File: src/rtl/context_table.sv
// Per-program resume-address table with round-robin restore search.
// Slots 1..NPROG hold a live bit and a relative address; a restore search scans from last_prog+1.
`timescale 1ns/1ps
module context_table #(
    parameter int NPROG  = 5,
    parameter int OFFSET = 1000,
    parameter int AW     = 32
) (
    input  logic          clock,
    input  logic          reset,
    input  logic          save,
    input  logic [2:0]    save_prog,
    input  logic [AW-1:0] save_addr,
    input  logic          end_valid,
    input  logic [2:0]    end_prog,
    input  logic          restore_req,
    output logic          restore_valid,
    output logic [2:0]    restore_prog,
    output logic [AW-1:0] restore_addr,
    output logic          busy,
    output logic          all_done,
    output logic [1:0]    o_dbg_state
);

    typedef enum logic [1:0] {S_IDLE = 2'd0, S_SEARCH = 2'd1, S_GRANT = 2'd2} state_t;

    localparam logic [2:0] NP = 3'(NPROG);

    state_t        r_state;
    state_t        w_state_next;
    logic [NPROG:1] r_live;
    logic [NPROG:1] w_live_next;
    logic [AW-1:0] r_addr [1:NPROG];
    logic [2:0]    r_last;
    logic [2:0]    r_cand;
    logic [2:0]    r_cnt;
    logic [2:0]    r_restore_prog;
    logic [AW-1:0] r_restore_addr;
    logic          r_all_done;

    logic          w_save_ok;
    logic          w_end_ok;
    logic          w_end_same;
    logic [AW-1:0] w_save_rel;
    logic          w_cand_live;
    logic [AW-1:0] w_cand_addr;
    logic          w_last_check;
    logic [2:0]    w_cand_next;
    logic [2:0]    w_cand_start;

    assign w_save_ok    = save && (save_prog != 3'd0) && (save_prog <= NP);
    assign w_end_ok     = end_valid && (end_prog != 3'd0) && (end_prog <= NP);
    assign w_end_same   = w_end_ok && (end_prog == save_prog);
    assign w_save_rel   = save_addr - (AW'(save_prog) * AW'(OFFSET));
    assign w_last_check = (r_cnt == NP - 3'd1);
    assign w_cand_next  = (r_cand == NP) ? 3'd1 : r_cand + 3'd1;
    assign w_cand_start = (r_last == NP) ? 3'd1 : r_last + 3'd1;

    always_comb begin
        w_live_next = r_live;
        for (int i = 1; i <= NPROG; i++) begin
            if (w_end_ok && end_prog == 3'(i)) w_live_next[i] = 1'b0;
        end
    end

    always_comb begin
        w_cand_live = 1'b0;
        w_cand_addr = '0;
        for (int i = 1; i <= NPROG; i++) begin
            if (r_cand == 3'(i)) begin
                w_cand_live = r_live[i];
                w_cand_addr = r_addr[i];
            end
        end
    end

    // State register
    always_ff @(posedge clock) begin
        if (!reset) r_state <= S_IDLE;
        else        r_state <= w_state_next;
    end

    // Next-state logic
    always_comb begin
        w_state_next = r_state;
        case (r_state)
            S_IDLE:   if (restore_req) w_state_next = S_SEARCH;
            S_SEARCH: if (w_cand_live || w_last_check) w_state_next = S_GRANT;
            S_GRANT:  w_state_next = S_IDLE;
            default:  w_state_next = S_IDLE;
        endcase
    end

    // Outputs; the grant pulse is masked during reset so an aborted grant never shows
    always_comb begin
        busy          = (r_state == S_SEARCH);
        restore_valid = (r_state == S_GRANT) && reset;
        o_dbg_state   = r_state;
    end

    always_ff @(posedge clock) begin
        if (!reset) begin
            r_live         <= '1;
            r_last         <= NP;
            r_cand         <= 3'd0;
            r_cnt          <= 3'd0;
            r_restore_prog <= 3'd0;
            r_restore_addr <= '0;
            r_all_done     <= 1'b0;
            for (int i = 1; i <= NPROG; i++) r_addr[i] <= '0;
        end else begin
            r_live     <= w_live_next;
            r_all_done <= ~|w_live_next;
            // A simultaneous end on the same slot suppresses the address write
            for (int i = 1; i <= NPROG; i++) begin
                if (w_save_ok && !w_end_same && save_prog == 3'(i)) r_addr[i] <= w_save_rel;
            end
            case (r_state)
                S_IDLE: begin
                    if (restore_req) begin
                        r_cand <= w_cand_start;
                        r_cnt  <= 3'd0;
                    end
                end
                S_SEARCH: begin
                    if (w_cand_live) begin
                        r_restore_prog <= r_cand;
                        r_restore_addr <= w_cand_addr;
                        r_last         <= r_cand;
                    end else if (w_last_check) begin
                        r_restore_prog <= 3'd0;
                        r_restore_addr <= '0;
                    end else begin
                        r_cand <= w_cand_next;
                        r_cnt  <= r_cnt + 3'd1;
                    end
                end
                default: ;
            endcase
        end
    end

    assign restore_prog = r_restore_prog;
    assign restore_addr = r_restore_addr;
    assign all_done     = r_all_done;

endmodule

File: config.mk
export PLATFORM = asap7
export DESIGN_NAME = context_table
export DESIGN_NICKNAME = d
export VERILOG_FILES = /design/src/rtl/context_table.sv
export SDC_FILE = /design/constraint.sdc
export NUM_CORES = 1
export LEC_CHECK = 0
export BUFFER_PORTS_ARGS = -buffer_cell BUFx2_ASAP7_75t_R
export CAP_MARGIN = 20
export CORE_MARGIN = 2
export CORE_UTILIZATION = 49
export CORNER = WC
export CTS_CLUSTER_DIAMETER = 50
export DETAILED_ROUTE_END_ITERATION = 10
export PLACE_DENSITY = 0.69
export SLEW_MARGIN = 20
export SYNTH_ARGS = -nofsm -noshare
export SYNTH_HDL_FRONTEND = slang
export SYNTH_SLANG_ARGS = --single-unit
File: constraint.sdc
# times in ps, capacitances in fF
create_clock -name clock -period 870 [get_ports clock]
set_clock_uncertainty 5 [all_clocks]
set_input_delay 43.5 -clock clock [delete_from_list [all_inputs] [get_ports clock]]
set_output_delay 43.5 -clock clock [all_outputs]
set_load 1 [all_outputs]
File: asap7_excerpts/config.mk
# Excerpt of asap7/config.mk
# The design's config.mk overrides what is set with ?=.
export DONT_USE_CELLS          = *x1p*_ASAP7* *xp*_ASAP7*
export DONT_USE_CELLS          += SDF* ICG*
export PLACE_DENSITY ?= 0.60
export MIN_ROUTING_LAYER       ?= M2
export MIN_CLK_ROUTING_LAYER   ?= M4
export MAX_ROUTING_LAYER       ?= M7
File: asap7_excerpts/tech.lef
# Excerpt of asap7/lef/asap7_tech_1x_201209.lef
LAYER M1
  TYPE ROUTING ;
  DIRECTION VERTICAL ;
  PITCH 0.036 ;
  WIDTH 0.018 ;
END M1
LAYER M2
  TYPE ROUTING ;
  DIRECTION HORIZONTAL ;
  WIDTH 0.018 ;
  PITCH 0.045 0.036 ;
END M2
LAYER M3
  TYPE ROUTING ;
  DIRECTION VERTICAL ;
  PITCH 0.036 ;
  WIDTH 0.018 ;
END M3
LAYER M4
  TYPE ROUTING ;
  DIRECTION HORIZONTAL ;
  PITCH 0.048 ;
  WIDTH 0.024 ;
END M4
LAYER M5
  TYPE ROUTING ;
  DIRECTION VERTICAL ;
  PITCH 0.048 ;
  WIDTH 0.024 ;
END M5
LAYER M6
  TYPE ROUTING ;
  DIRECTION HORIZONTAL ;
  PITCH 0.064 ;
  WIDTH 0.032 ;
END M6
LAYER M7
  TYPE ROUTING ;
  DIRECTION VERTICAL ;
  PITCH 0.064 ;
  WIDTH 0.032 ;
  TYPE ROUTING ;
  DIRECTION VERTICAL ;
END M7
# Excerpt of asap7/lef/asap7sc7p5t_28_R_1x_220121a.lef
SITE asap7sc7p5t
  CLASS CORE ;
  SIZE 0.054 BY 0.270 ;
END asap7sc7p5t
File: asap7_excerpts/setRC.tcl
# Excerpt of asap7/setRC.tcl
# Resistance in kohm and capacitance in fF, per um of wire. Final timing uses extracted values instead.
set_layer_rc -layer M2 -resistance 4.62311E-02 -capacitance 1.84542E-01
set_layer_rc -layer M3 -resistance 3.63251E-02 -capacitance 1.53955E-01
set_layer_rc -layer M4 -resistance 2.03083E-02 -capacitance 1.89434E-01
set_layer_rc -layer M5 -resistance 1.93005E-02 -capacitance 1.71593E-01
set_layer_rc -layer M6 -resistance 1.18619E-02 -capacitance 1.76146E-01
set_layer_rc -layer M7 -resistance 1.25311E-02 -capacitance 1.47030E-01
set_wire_rc -signal -resistance 3.23151E-02 -capacitance 1.73323E-01
set_wire_rc -clock -resistance 5.13971E-02 -capacitance 1.44549E-01
File: asap7_excerpts/cells.lib
/* Parts of the Liberty data used for synthesis and timing (excerpt, values as in the source).
   Cells: for some kinds of gate, the type with the most total area after synthesis of the first
   run. Some cells of the worst setup path after synthesis of the first run are included. Delay
   tables are given for some arcs of that path. All files have the units and conditions of the
   first. Other cells, attributes and tables are omitted. */
/* asap7/lib/NLDM/asap7sc7p5t_AO_RVT_SS_nldm_211120.lib.gz */
library (asap7sc7p5t_AO_RVT_SS_nldm_211120) {
  delay_model : table_lookup;
  capacitive_load_unit (1,ff);
  leakage_power_unit : "1pW";
  time_unit : "1ps";
  voltage_unit : "1V";
  input_threshold_pct_fall : 50;
  input_threshold_pct_rise : 50;
  nom_temperature : 100;
  nom_voltage : 0.63;
  output_threshold_pct_fall : 50;
  output_threshold_pct_rise : 50;
  slew_lower_threshold_pct_fall : 10;
  slew_lower_threshold_pct_rise : 10;
  slew_upper_threshold_pct_fall : 90;
  slew_upper_threshold_pct_rise : 90;
  operating_conditions (PVT_0P63V_100C) {
    process : 1;
    temperature : 100;
    voltage : 0.63;
  }
  cell (AO21x1_ASAP7_75t_R) {
    area : 0.08748;
    leakage_power () {
      value : 1595.57;
    }
    pin (Y) {
      direction : output;
      function : "(A1 * A2) + (B)";
    }
    pin (A1) {
      direction : input;
      capacitance : 0.514506;
    }
    pin (A2) {
      direction : input;
      capacitance : 0.528252;
    }
    pin (B) {
      direction : input;
      capacitance : 0.529141;
    }
  }
}
/* asap7/lib/NLDM/asap7sc7p5t_INVBUF_RVT_SS_nldm_220122.lib.gz */
library (asap7sc7p5t_INVBUF_RVT_SS_nldm_211120) {
  lu_table_template (delay_template_7x7_x1) {
    variable_1 : input_net_transition;
    variable_2 : total_output_net_capacitance;
  }
  cell (BUFx2_ASAP7_75t_R) {
    area : 0.0729;
    leakage_power () {
      value : 1885.9;
    }
    pin (Y) {
      direction : output;
      function : "A";
    }
    pin (A) {
      direction : input;
      capacitance : 0.5065;
    }
  }
  cell (BUFx3_ASAP7_75t_R) {
    area : 0.08748;
    pin (Y) {
      direction : output;
      function : "A";
      timing () {
        related_pin : "A";
        timing_sense : positive_unate;
        timing_type : combinational;
        cell_rise (delay_template_7x7_x1) {
          index_1 ("5, 10, 20, 40, 80, 160, 320");
          index_2 ("1.44, 2.88, 5.76, 11.52, 23.04, 46.08, 92.16");
          values ( \
            "21.6123, 25.3873, 32.0785, 44.7256, 69.5331, 118.873, 217.384", \
            "23.3848, 27.1437, 33.8478, 46.5008, 71.3093, 120.657, 219.173", \
            "27.1431, 30.8771, 37.5719, 50.2205, 75.0318, 124.384, 222.905", \
            "33.8486, 37.6256, 44.2903, 56.9299, 81.7746, 131.14, 229.669", \
            "43.5504, 47.4832, 54.324, 67.0602, 91.8163, 141.166, 239.709", \
            "57.0291, 61.3566, 68.4197, 81.1013, 105.991, 155.123, 253.688", \
            "75.1665, 80.082, 87.7301, 100.672, 125.284, 174.562, 273.628" \
          );
        }
      }
    }
    pin (A) {
      direction : input;
      capacitance : 0.587707;
    }
  }
  cell (INVx1_ASAP7_75t_R) {
    area : 0.04374;
    leakage_power () {
      value : 707.158;
    }
    pin (Y) {
      direction : output;
      function : "!A";
    }
    pin (A) {
      direction : input;
      capacitance : 0.578766;
    }
  }
}
/* asap7/lib/NLDM/asap7sc7p5t_OA_RVT_SS_nldm_211120.lib.gz */
library (asap7sc7p5t_OA_RVT_SS_nldm_211120) {
  lu_table_template (delay_template_7x7_x1) {
    variable_1 : input_net_transition;
    variable_2 : total_output_net_capacitance;
  }
  cell (OA211x2_ASAP7_75t_R) {
    area : 0.11664;
    pin (Y) {
      direction : output;
      function : "(A1 * B * C) + (A2 * B * C)";
      timing () {
        related_pin : "A1";
        timing_sense : positive_unate;
        timing_type : combinational;
        cell_fall (delay_template_7x7_x1) {
          index_1 ("5, 10, 20, 40, 80, 160, 320");
          index_2 ("1.44, 2.88, 5.76, 11.52, 23.04, 46.08, 92.16");
          values ( \
            "48.7493, 54.8439, 64.547, 80.7502, 109.99, 166.318, 278.167", \
            "49.9649, 56.0692, 65.7736, 81.9416, 111.195, 167.538, 279.357", \
            "52.2261, 58.3237, 67.9616, 84.1614, 113.373, 169.702, 281.57", \
            "56.8861, 62.9885, 72.6912, 88.8438, 118.083, 174.419, 286.267", \
            "65.9658, 72.1268, 81.8807, 97.9023, 127.023, 183.384, 295.138", \
            "79.7234, 86.2773, 96.5354, 113.163, 142.785, 199.203, 310.913", \
            "99.7409, 106.917, 117.877, 135.451, 165.633, 221.99, 334.234" \
          );
        }
      }
    }
    pin (A1) {
      direction : input;
      capacitance : 0.452518;
    }
    pin (A2) {
      direction : input;
      capacitance : 0.481403;
    }
    pin (B) {
      direction : input;
      capacitance : 0.364942;
    }
    pin (C) {
      direction : input;
      capacitance : 0.375156;
    }
  }
}
/* asap7/lib/NLDM/asap7sc7p5t_SEQ_RVT_SS_nldm_220123.lib */
library (asap7sc7p5t_SEQ_RVT_SS_nldm_220123) {
  cell (DFFHQNx1_ASAP7_75t_R) {
    area : 0.2916;
    leakage_power () {
      value : 3148.24;
    }
    pin (QN) {
      direction : output;
      function : "IQN";
    }
    pin (CLK) {
      direction : input;
      capacitance : 0.446638;
    }
    pin (D) {
      direction : input;
      capacitance : 0.524726;
    }
    ff (IQN,IQNN) {
      clocked_on : "CLK";
      next_state : "!D";
    }
  }
}
/* asap7/lib/NLDM/asap7sc7p5t_SIMPLE_RVT_SS_nldm_211120.lib.gz */
library (asap7sc7p5t_SIMPLE_RVT_SS_nldm_211120) {
  cell (AND3x1_ASAP7_75t_R) {
    area : 0.08748;
    leakage_power () {
      value : 1507.8;
    }
    pin (Y) {
      direction : output;
      function : "(A * B * C)";
    }
    pin (A) {
      direction : input;
      capacitance : 0.548668;
    }
    pin (B) {
      direction : input;
      capacitance : 0.511133;
    }
    pin (C) {
      direction : input;
      capacitance : 0.510343;
    }
  }
}
== Use of the excerpt's cells after synthesis of the first run ==
{| class="wikitable"
|+ Instances and area
! cell !! number !! total area (µm²)
|-
| DFFHQNx1 || 212 || 61.819
|-
| AO21x1 || 180 || 15.746
|-
| AND3x1 || 124 || 10.848
|-
| BUFx2 || 119 || 8.675
|-
| INVx1 || 191 || 8.354
|-
| OA211x2 || 54 || 6.299
|-
| BUFx3 || 9 || 0.787
|-
| other types (36) || 476 || 54.208
|-
| total || 1365 || 166.737
|}

== Worst setup path after synthesis of the first run, arc by arc ==
Ideal clock, no wire load.

* Kind: input-to-reg
* Input arrival: 43.5 ps

{| class="wikitable"
|+ Arc by arc
! cell !! pins !! edge in and out !! slew at the input (ps) !! load (fF) !! arc delay (ps)
|-
| BUFx3 || A->Y || rise->rise || 0.0 || 6.05 || 30.9
|-
| BUFx3 || A->Y || rise->rise || 34.7 || 6.91 || 45.0
|-
| BUFx2 || A->Y || rise->rise || 39.0 || 6.48 || 53.7
|-
| NAND2x1 || A->Y || rise->fall || 51.5 || 1.40 || 24.0
|-
| FAx1 || CI->CON || fall->rise || 24.1 || 3.92 || 74.8
|-
| FAx1 || B->CON || rise->fall || 140.4 || 2.50 || 79.7
|-
| AO21x1 || A2->Y || fall->fall || 89.9 || 0.43 || 45.6
|-
| AO32x1 || A3->Y || fall->fall || 15.0 || 1.90 || 55.3
|-
| OA21x2 || A2->Y || fall->fall || 30.0 || 0.97 || 41.6
|-
| OA211x2 || A1->Y || fall->fall || 15.6 || 1.38 || 51.0
|-
| OR3x1 || C->Y || fall->fall || 24.2 || 2.26 || 57.7
|-
| NAND2x2 || A->Y || fall->rise || 34.0 || 2.47 || 28.7
|-
| OA211x2 || A1->Y || rise->rise || 32.3 || 1.12 || 44.7
|-
| BUFx6f || A->Y || rise->rise || 20.4 || 0.52 || 23.2
|}

* Arrival time: 699.4 ps
* Required time: 838.2 ps
* Path slack: 138.8 ps

==> summary.txt, run 1 <==
Synth
  – Top FF cell, synth: DFFHQNx1
  – Largest family of logic cells by synthesized area: compound AO/OA/AOI/OAI gates
  – Mapped Cells: 1,365
  – Area fraction in compound gates after synthesis: 0.291
  – Syn_nets: 1,410
  – #FFs+latches synth: 212
  – Sequential fraction of the synthesis area: 0.371
  – Syn Std Cell Area: 167 um^2
  – Simple-gate share of the synthesized area: 0.193
  – Syn_area_per_cell: 0.122 um^2
  – Distinct cells, synth: 43
  – Xor/xnor cell area share of the yosys netlist: 0.0300
  – FFs w/ async S/R, synth: 0
  – Synth warnings: 3
  – Adder-cell area share of the yosys netlist: 0.00245

Power
  – Pint: around 0.4 mW
  – Net Sw Power: 0.150 mW
  – Leakage: ~2300 nW
  – Sequential share of power: 0.445
  – Peak VDD IR: approximately 1.3 mV
  – Clock power share: 0.330
  – PwrDens: around 3000 mW/mm^2
  – Gate power share: 0.224
  – Overall Power: 0.543 mW
  – Sw Ratio: 0.276

CTS
  – H-tree depth: 1
  – Max clock buf depth: 3
  – Clk Latency, worst-skew pair: approximately 140 ps
  – CTS tree: built
  – Clock sink count: 212
  – TritonCTS Buffers: 27
  – Post_cts resized: 0
  – Clk slew on worst S/H paths: 23 ps
  – Root Buffer: BUFx4
  – Setup Fix Bufs, Post-CTS: 0
  – # hold bufs at CTS: 61

Drt
  – Routed Antenna Nets: 0
  – WL/cell: 2.47 um
  – Pre-Repair DR Iteration Count: 4
  – DR vias: 12,200
  – Vias per cell: 7.67
  – Final WL: 3.91 mm
  – Max layer used: M5
  – DRT iter0 DRCs: roughly 380
  – Wl on M2: 1.59 mm
  – M3 wire len: 1.80 mm
  – DRC violations left: 0
  – M4 routed WL: 441 um

Final layout
  – Core Util, Final: 0.543
  – Most frequent cells in the layout: DFFHQNx1 (209), INVx1 (191), AO21x1 (180)
  – Area Growth Syn to Fin: 8.13%
  – ANT cells: 0
  – Most common cell after layout, fill and taps aside: DFFHQNx1
  – Share of layout cells above drive strength 1: 0.313
  – Fin nets: 1,478

STA
  – Relative slew slack: 0.239
  – RSZ-0062 raised after global routing: false
  – Final setup fails: 0
  – Setup_tns: 0 ps
  – Worst-Margin Slew: between 200 and 250 ps
  – Slew Limit Fails: 0
  – Post-route minimum period: between 600 and 700 ps
  – Final Hold Violating Endpoints: 0
  – Fmax: ~1.5 GHz
  – Final period util: 0.754

Setup path
  – CP arrival: 782 ps
  – CP Class: input pin to flip-flop
  – Crit-path cells: BUFx2 -> BUFx2 -> BUFx2 -> BUFx2 -> BUFx2 -> INVx1 -> NAND2x1 -> FAx1 -> FAx1 -> AO21x1 -> AO32x1 -> OA21x2 -> OA211x2 -> OR3x1 -> AO21x2 -> AO22x2
  – Crit path launch type: input pin
  – CP top delay family: compound AO/OA/AOI/OAI gates
  – Critical path fanouts, max: 5
  – Cell mode on critical path: BUFx2
  – WP buf/inv: 6
  – Worst path depth: 16
  – Slowest cell on crit path: FAx1
  – Crit path required time: 996 ps
  – CP max stage delay: 90 ps
  – Worst reg-to-reg path cell count: 7
  – Critical Path Sink Type: flip-flop

GRT
  – All-layer global routing usage: 0.0901
  – Largest net degree at the start of global routing: 109
  – Number of global-route vias before repair: 10,900
  – Total gr overflow: 0
  – First-pass GRT wire length: 5.95 mm

Floorplanning
  – Die H: 22.4 um
  – Initial Util: 0.502
  – Core Region: approximately 330 um^2
  – I/O Pins: 83
  – # rows: 67
  – Die X: between 20 and 25 um
  – Total die area: 504 um^2

Hold path
  – Min-Delay Path Class: input pin to flip-flop
  – Min-Delay Path Depth: 4

Flow run
  – Max-cap violation count: 0

Placement
  – IO Port Bufs: 82
  – Post-DP HPWL: 2.48 mm
  – RePlAce Congestion: 0.562

Outcome
  – Status: finished, final reports clean
## stage by stage
stage	instances	hold slack, ps	instance area, um^2	setup slack [ps]
2_1_floorplan	1365	32.7	167	139
3_3_place_gp	1469	68.5	168	199
3_5_place_dp	1472	68.3	169	182
4_1_cts	1580	0.167	179	221
5_1_grt	1585	1.13	180	201
6_report	1585	8.01	180	214
## per-layer routing
metal,track usage,up-vias
M1,-,4756
M2,0.230,6568
M3,0.172,765
M4,0.0203,66
M5,0.0145,0
M6,0,0
M7,0,-
## flip-flops by register name, summed over array words and instances, names as in the netlist
name / count
r_cand: 3
o_dbg_state: 2
restore_addr: 32
all_done: 1
r_live: 5
r_last: 3
r_addr: 160
restore_prog: 3
r_cnt: 3
## power groups by stage
stage	Sequential [mW]	Combinational [mW]	Clock, mW
floorplan	0.249	0.101	0
CTS	0.242	0.120	0.181
detailed placement	0.250	0.117	0
global placement	0.250	0.116	0
global route	0.242	0.127	0.189
finish	0.242	0.122	0.180
## final timing paths
path / start / end / slack [ps]
setup reg to reg: r_cand[1] / restore_addr[3] / 266
setup / recovery: save_addr[3] / r_addr[0][153] / 214
hold reg to reg: restore_addr[20] / restore_addr[20] / 72
hold / removal: reset / r_live[3] / 8
## cells in the mapped netlist, types with 5 or more instances
library cell  count  area (um^2)
AO21x1          180         15.7
BUFx3             9        0.787
INVx1           191         8.35
OAI22x1          48         7.00
BUFx2           119         8.68
OAI21x1          23         2.68
AO22x2            6        0.875
AND2x2           69         6.04
AO32x1            9         1.05
AO22x1           24         3.15
OR3x1            39         3.41
XNOR2x2          22         3.53
INVx2             5        0.292
NOR2x1           21         1.84
OA211x2          54         6.30
OA22x2           32         4.67
OR4x1            10         1.02
XOR2x2            7         1.12
AND4x1            6        0.612
OA21x2           14         1.43
AOI21x1          19         2.22
OR2x2            12         1.05
AND3x1          124         10.8
DFFHQNx1        212         61.8
NAND2x1          75         6.56
## layout make-up
class / count / area (um^2)
fillers: 1799 / 152
multi-input cells: 824 / 86.1
flip-flops and latches: 212 / 61.9
repair buffers: 172 / 13.5
inverters: 196 / 8.65
clock buffers: 45 / 6.12
well taps: 134 / 3.91
clock inverters: 2 / 0.146
## tightest hold or removal path, delay by kind of cell
kind                   cells  cell delay [ps]
buffers and inverters      3              108
and+or+nand+nor            1               22
## cells by family (layout without fill, tap and decap cells)
family | Yosys count | count (layout)
AOI/OAI and AO/OA | 429 | 429
xor gates and xnor gates | 31 | 31
and+or+nand+nor | 362 | 362
DFF | 212 | 212
buffers and inverters | 329 | 415
adders and majority gates | 2 | 2
(Power assumes the default switching activity.)
==> run 2, diff against run 1 <==
--- a/config.mk
+++ b/config.mk
@@ -12,7 +12,7 @@
 export CORNER = WC
 export CTS_CLUSTER_DIAMETER = 50
 export DETAILED_ROUTE_END_ITERATION = 10
-export PLACE_DENSITY = 0.69
+export PLACE_DENSITY = 0.71
 export SLEW_MARGIN = 20
 export SYNTH_ARGS = -nofsm -noshare
 export SYNTH_HDL_FRONTEND = slang
==> constraint.sdc (replaced) <==
# times in ps, capacitances in fF
create_clock -name clock -period 540 [get_ports clock]
set_clock_uncertainty 5 [all_clocks]
set_input_delay 27 -clock clock [delete_from_list [all_inputs] [get_ports clock]]
set_output_delay 27 -clock clock [all_outputs]
set_load 1 [all_outputs]
==> summary.txt, run 2 (same netlist as run 1, synthesis figures left out) <==
Outcome
  – Status: finished, final reports clean

GRT
  – Largest net degree at the start of global routing: 105 (-3.7%)
  – All-layer global routing usage: 0.0899 (-0.000157)
  – Total gr overflow: 0 (unchanged)
  – Number of global-route vias before repair: 11,300 (+3.7%)
  – First-pass GRT wire length: 6.01 mm (+0.94%)

Final layout
  – Max reg flops: 160 (unchanged)
  – Area Growth Syn to Fin: 11.7%
  – Share of layout cells above drive strength 1: 0.345 (+0.0323)
  – Core Util, Final: 0.561 (+0.0178)
  – Total of fill cells in the finished design: 1,806 (+0.39%)
  – Most common cell after layout, fill and taps aside: BUFx2
  – Fin nets: 1,552 (+5.0%)
  – Most frequent cells in the layout: BUFx2 (224), DFFHQNx1 (209), INVx1 (191)
  – ANT cells: 0 (unchanged)
  – Most flops, register: r_addr

STA
  – Final period util: 0.974
  – Setup_tns: 0 ps (unchanged)
  – Final setup fails: 0 (unchanged)
  – Post-route minimum period: 526 ps
  – RSZ-0062 raised after global routing: false
  – Slew Limit Fails: 0 (unchanged)
  – Worst-Margin Slew: 221 ps (-22.8 ps)
  – Final setup margin: 14.3 ps (-200 ps)
  – Worst hold slack: 6.57 ps (-1.44 ps)
  – Fmax: 1.90 GHz
  – Relative slew slack: 0.310 (+0.0713)
  – Final Hold Violating Endpoints: 0 (unchanged)

Drt
  – DRC violations left: 0 (unchanged)
  – Pre-Repair DR Iteration Count: 4 (unchanged)
  – WL/cell: 2.37 um (-4.1%)
  – Routed Antenna Nets: 0 (unchanged)
  – Final WL: 3.92 mm (+0.13%)
  – DR vias: 12,600 (+3.9%)
  – DRT iter0 DRCs: 326 (-15%)
  – Vias per cell: 7.63 (-0.52%)

CTS
  – Max clock buf depth: 3 (unchanged)
  – Clk slew on worst S/H paths: 22 ps (about the same)
  – Setup Fix Bufs, Post-CTS: 0 (unchanged)
  – CTS tree: built
  – Post_cts resized: 0 (unchanged)
  – TritonCTS Buffers: 26 (-3.7%)
  – Root Buffer: BUFx4
  – Clock sink count: 212 (unchanged)
  – H-tree depth: 1 (unchanged)
  – Clk Latency, worst-skew pair: 142 ps (-3 ps)

Hold path
  – Min-Delay Path Depth: 5 (+1)
  – Min-Delay Path Class: input pin to flip-flop
  – HP Start: save_addr[2]
  – Hold worst-path end: r_addr[0][34]

Setup path
  – Crit path launch type: input pin
  – R2r endpoint: restore_addr[14]
  – Crit. Startpoint: save_addr[3]
  – CP arrival: 651 ps (-130 ps)
  – Critical Path Sink Type: flip-flop
  – Crit-path cells: BUFx2 -> BUFx2 -> BUFx2 -> BUFx2 -> INVx1 -> NAND2x2 -> FAx1 -> FAx1 -> AO21x1 -> AO32x1 -> OA21x2 -> OA211x2 -> OR3x1 -> AO21x2 -> AO22x2
  – Worst R2R Start: r_cand[0]
  – CP max stage delay: 61 ps (-29 ps)
  – CP Class: input pin to flip-flop
  – Cell mode on critical path: BUFx2
  – Reg2Reg Setup Slack: 42 ps (-224 ps)
  – Crit path required time: 666 ps (-330 ps)
  – Worst reg-to-reg path cell count: 8 (+1)
  – Critical path fanouts, max: 5 (unchanged)
  – Slowest cell on crit path: OR3x1

Floorplanning
  – # rows: 67 (unchanged)
  – Core Region: 332 um^2 (unchanged)
  – I/O Pins: 83 (unchanged)
  – Die H: 22.4 um (unchanged)
  – Total die area: 504 um^2 (unchanged)
  – Die X: 22.4 um (unchanged)
  – Initial Util: 0.502 (unchanged)

Placement
  – IO Port Bufs: 82 (unchanged)
  – Pre-CTS WS: -38.5 ps (-221 ps)
  – Post-DP HPWL: 2.66 mm (+7.3%)
  – RePlAce Congestion: 0.576 (+2.4%)

Power
  – Peak VDD IR: 1.50 mV (+15%)
  – Overall Power: 0.866 mW (+59%)
  – Leakage: 2390 nW (+5.7%)
  – PwrDens: 4650 mW/mm^2 (+54%)

Flow run
  – Max-cap violation count: 0 (unchanged)
run 2: critical path, delay by kind of cell:
kind / cells / cell delay (ps)
simple gates: 2 / 82
fa+ha+maj: 2 / 111
compound gates: 6 / 292
buf+inv: 5 / 137
run 2: layout make-up:
| cell class | instances | area [um^2] | area share |
|---|---|---|---|
| Multi-Input combinational cell | 824 | 86.2 | 0.463 |
| Sequential cell | 212 | 61.9 | 0.332 |
| Timing Repair Buffer | 247 | 19.9 | 0.107 |
| Inverter | 196 | 8.65 | 0.0464 |
| Clock buffer | 42 | 5.73 | 0.0308 |
| Tap cell | 134 | 3.91 | 0.0210 |
run 2: where the power goes:
group | internal [mW] | switching, mW
logic | 0.0930 | 0.109
clock network | 0.150 | 0.123
registers | 0.383 | 0.00668
total | 0.625 | 0.239
run 2: through the flow:
stage	cells	instance area [um^2]
floorplan	1365	167
global placement	1533	174
detailed placement	1533	174
CTS	1650	185
global route	1655	186
finish	1655	186
run 2: how the worst max path moves through the flow:
stage	end	slack, ps
floorplan	r_addr[0][152]	-93
global placement	r_addr[0][185]	-37
detailed placement	r_addr[0][187]	-38
CTS	r_addr[0][153]	22
global route	r_addr[0][153]	9
finish	r_addr[0][153]	14
run 2: timing repair:
| action | in CTS | in global routing |
|---|---|---|
| setup endpoints to repair | 0 | 0 |
| endpoints found under the hold margin | 125 | 4 |
| hold buffers | 75 | 3 |
run 2: metal layers:
layer	vias to the layer above	wire (um)	global-route usage	share of wire
M6	0	0	0	0
M1	4898	-	-	-
M4	83	441	0.0193	0.11
M2	6840	1590	0.227	0.41
M5	0	76	0.0136	0.019
M7	-	0	0	0
M3	805	1810	0.176	0.46
==> run 3, diff against run 2 <==
--- a/config.mk
+++ b/config.mk
@@ -12,7 +12,8 @@
 export CORNER = WC
 export CTS_CLUSTER_DIAMETER = 50
 export DETAILED_ROUTE_END_ITERATION = 10
-export PLACE_DENSITY = 0.71
+export PLACE_DENSITY = 0.74
+export SKIP_LAST_GASP = 1
 export SLEW_MARGIN = 20
 export SYNTH_ARGS = -nofsm -noshare
 export SYNTH_HDL_FRONTEND = slang
==> summary.txt, run 3 (same netlist as run 1, synthesis figures left out) <==
GRT
  – Largest net degree at the start of global routing: 100 (-4.8%)
  – M4 Usage GRT: 0.0185 (-0.000841)
  – All-layer global routing usage: 0.0898 (-0.000115)
  – M2 Track Usage GR: 0.224 (-0.00266)
  – Number of global-route vias before repair: 11,300 (+0.20%)
  – GRT busiest layer: M2
  – Global-route M3 utilization: 0.177 (+0.00181)
  – Total gr overflow: 0 (unchanged)
  – First-pass GRT wire length: 6.01 mm (about the same)

CTS
  – Max clock buf depth: 3 (unchanged)
  – Clk slew on worst S/H paths: 23 ps (about the same)
  – TritonCTS Buffers: 26 (unchanged)
  – H-tree depth: 1 (unchanged)
  – Post_cts resized: 0 (unchanged)
  – Clock sink count: 212 (unchanged)
  – Clk Latency, worst-skew pair: 145 ps (+2 ps)
  – Root Buffer: BUFx4
  – CTS tree: built

STA
  – Slew Limit Fails: 0 (unchanged)
  – Fmax: 1.93 GHz (+1.2%)
  – Post-route minimum period: 519 ps (-6.24 ps)
  – Worst-Margin Slew: 262 ps (+41.5 ps)
  – Final setup margin: 20.5 ps (+6.24 ps)
  – RSZ-0062 raised after global routing: false
  – Final Hold Violating Endpoints: 0 (unchanged)
  – Setup_tns: 0 ps (unchanged)
  – Relative slew slack: 0.180 (-0.130)
  – Final period util: 0.962 (-0.0116)
  – Final setup fails: 0 (unchanged)

Placement
  – DP Area: 173 um^2 (-0.63%)
  – Post-DP HPWL: 2.59 mm (-2.9%)
  – Pre-CTS WS: -34.0 ps (+4.45 ps)
  – IO Port Bufs: 82 (unchanged)
  – Placed cell count: 1,518 (-0.98%)
  – RePlAce Congestion: 0.587 (+1.9%)

Drt
  – Routed Antenna Nets: 0 (unchanged)
  – DR vias: 12,600 (+0.032%)
  – Final WL: 3.89 mm (-0.56%)
  – Vias per cell: 7.68 (+0.70%)
  – DRT iter0 DRCs: 418 (+28%)
  – Pre-Repair DR Iteration Count: 4 (unchanged)
  – WL/cell: 2.37 um (+0.10%)
  – DRC violations left: 0 (unchanged)

Outcome
  – Status: finished, final reports clean

Final layout
  – Most frequent cells in the layout: BUFx2 (211), DFFHQNx1 (209), INVx1 (191)
  – Max reg flops: 160 (unchanged)
  – Final Non-Filler Cells: 1,644 (-0.66%)
  – Area of the multi-input gates: 86.2 um^2 (unchanged)
  – Share of layout cells above drive strength 1: 0.340 (-0.00477)
  – Total of fill cells in the finished design: 1,739 (-3.7%)
  – Area Growth Syn to Fin: 11.3%
  – Final instance area: 186 um^2 (-0.38%)
  – Fin nets: 1,538 (-0.90%)
  – Most flops, register: r_addr
  – Most common cell after layout, fill and taps aside: BUFx2
  – FF/Latch Area: 61.9 um^2 (unchanged)
  – ANT cells: 0 (unchanged)

Setup path
  – Critical path fanouts, max: 6 (+1)
  – CP Class: input pin to flip-flop
  – Reg2Reg Setup Slack: 30 ps (-12 ps)
  – Crit path launch type: input pin
  – Critical Path Sink Type: flip-flop
  – Crit-path cells: BUFx2 -> BUFx2 -> BUFx2 -> BUFx2 -> INVx1 -> NAND2x2 -> FAx1 -> BUFx2 -> OR3x1 -> AO221x1 -> OA31x2 -> OAI21x1 -> AOI211x1 -> XOR2x2 -> BUFx2 -> AO21x1
  – Worst reg-to-reg path cell count: 8 (unchanged)
  – Worst R2R Start: r_cand[0]
  – CP arrival: 634 ps (-17 ps)
  – R2r endpoint: restore_addr[3]
  – Cell mode on critical path: BUFx2
  – Crit path required time: 655 ps (-11 ps)
  – Slowest cell on crit path: XOR2x2
  – CP max stage delay: 64 ps (+3 ps)

Floorplanning
  – Total die area: 504 um^2 (unchanged)
  – Core Region: 332 um^2 (unchanged)
  – # rows: 67 (unchanged)
  – Die H: 22.4 um (unchanged)
  – Initial Util: 0.502 (unchanged)
  – Die X: 22.4 um (unchanged)
  – I/O Pins: 83 (unchanged)

Power
  – Overall Power: 0.893 mW (+3.0%)
  – Peak VDD IR: 1.56 mV (+3.7%)
  – Leakage: 2380 nW (-0.47%)
  – PwrDens: 4810 mW/mm^2 (+3.4%)

Flow run
  – Max-cap violation count: 0 (unchanged)

Hold path
  – Min-Delay Path Class: input pin to flip-flop
  – HP Start: save_addr[27]
  – Min-Delay Path Depth: 5 (unchanged)
  – Hold worst-path end: r_addr[0][59]
==> run 3: repair_timing <==
item | CTS | global route
endpoints found under the hold margin | 126 | 7
hold buffers | 76 | 5
setup buffers | 0 | 0
==> run 3: layout make-up <==
type                       count  area share
clock buffer                  45      0.0352
inverter                     196      0.0466
multi-input combinational    824       0.465
sequential                   212       0.334
tap                          134      0.0211
timing repair buffer         233      0.0990
==> run 3: worst max path at each step <==
stage	endpoint	start	depth (start not counted)
final	r_addr[0][91]	save_addr[3]	16
after global routing	r_addr[0][123]	save_addr[3]	16
after CTS	r_addr[0][91]	save_addr[3]	16
after detailed placement	r_addr[0][187]	save_addr[3]	12
after global placement	r_addr[0][153]	save_addr[3]	12
after floorplan	r_addr[0][152]	save_prog[0]	14
==> run 3: report_power, final <==
| part | leakage [nW] | internal, mW | switching (mW) |
|---|---|---|---|
| clock | 118 | 0.174 | 0.127 |
| combinational | 1710 | 0.0909 | 0.109 |
| sequential | 547 | 0.383 | 0.00664 |
| total | 2380 | 0.648 | 0.243 |
==> run 3: stage by stage <==
| stage | hold WS, ps | utilization |
|---|---|---|
| 2_1_floorplan | 16.2 | - |
| 4_1_cts | 0.556 | 0.557 |
| 5_1_grt | 0.894 | 0.559 |
| 6_report | 5.76 | 0.559 |
| 3_3_place_gp | 71.3 | 0.521 |
| 3_5_place_dp | 71.3 | 0.521 |
==> run 3: critical path: cells and delay by family <==
family | cells | cell delay (ps)
compound gates | 5 | 233
xor+xnor | 1 | 64
fa+ha+maj | 1 | 41
buf+inv | 7 | 198
simple gates | 2 | 68
==> run 3: layer usage <==
metal  share of wire  wire (um)
M5             0.021         80
M4              0.12        449
M6                 0          0
M3              0.47       1830
M7                 0          0
M2              0.40       1540
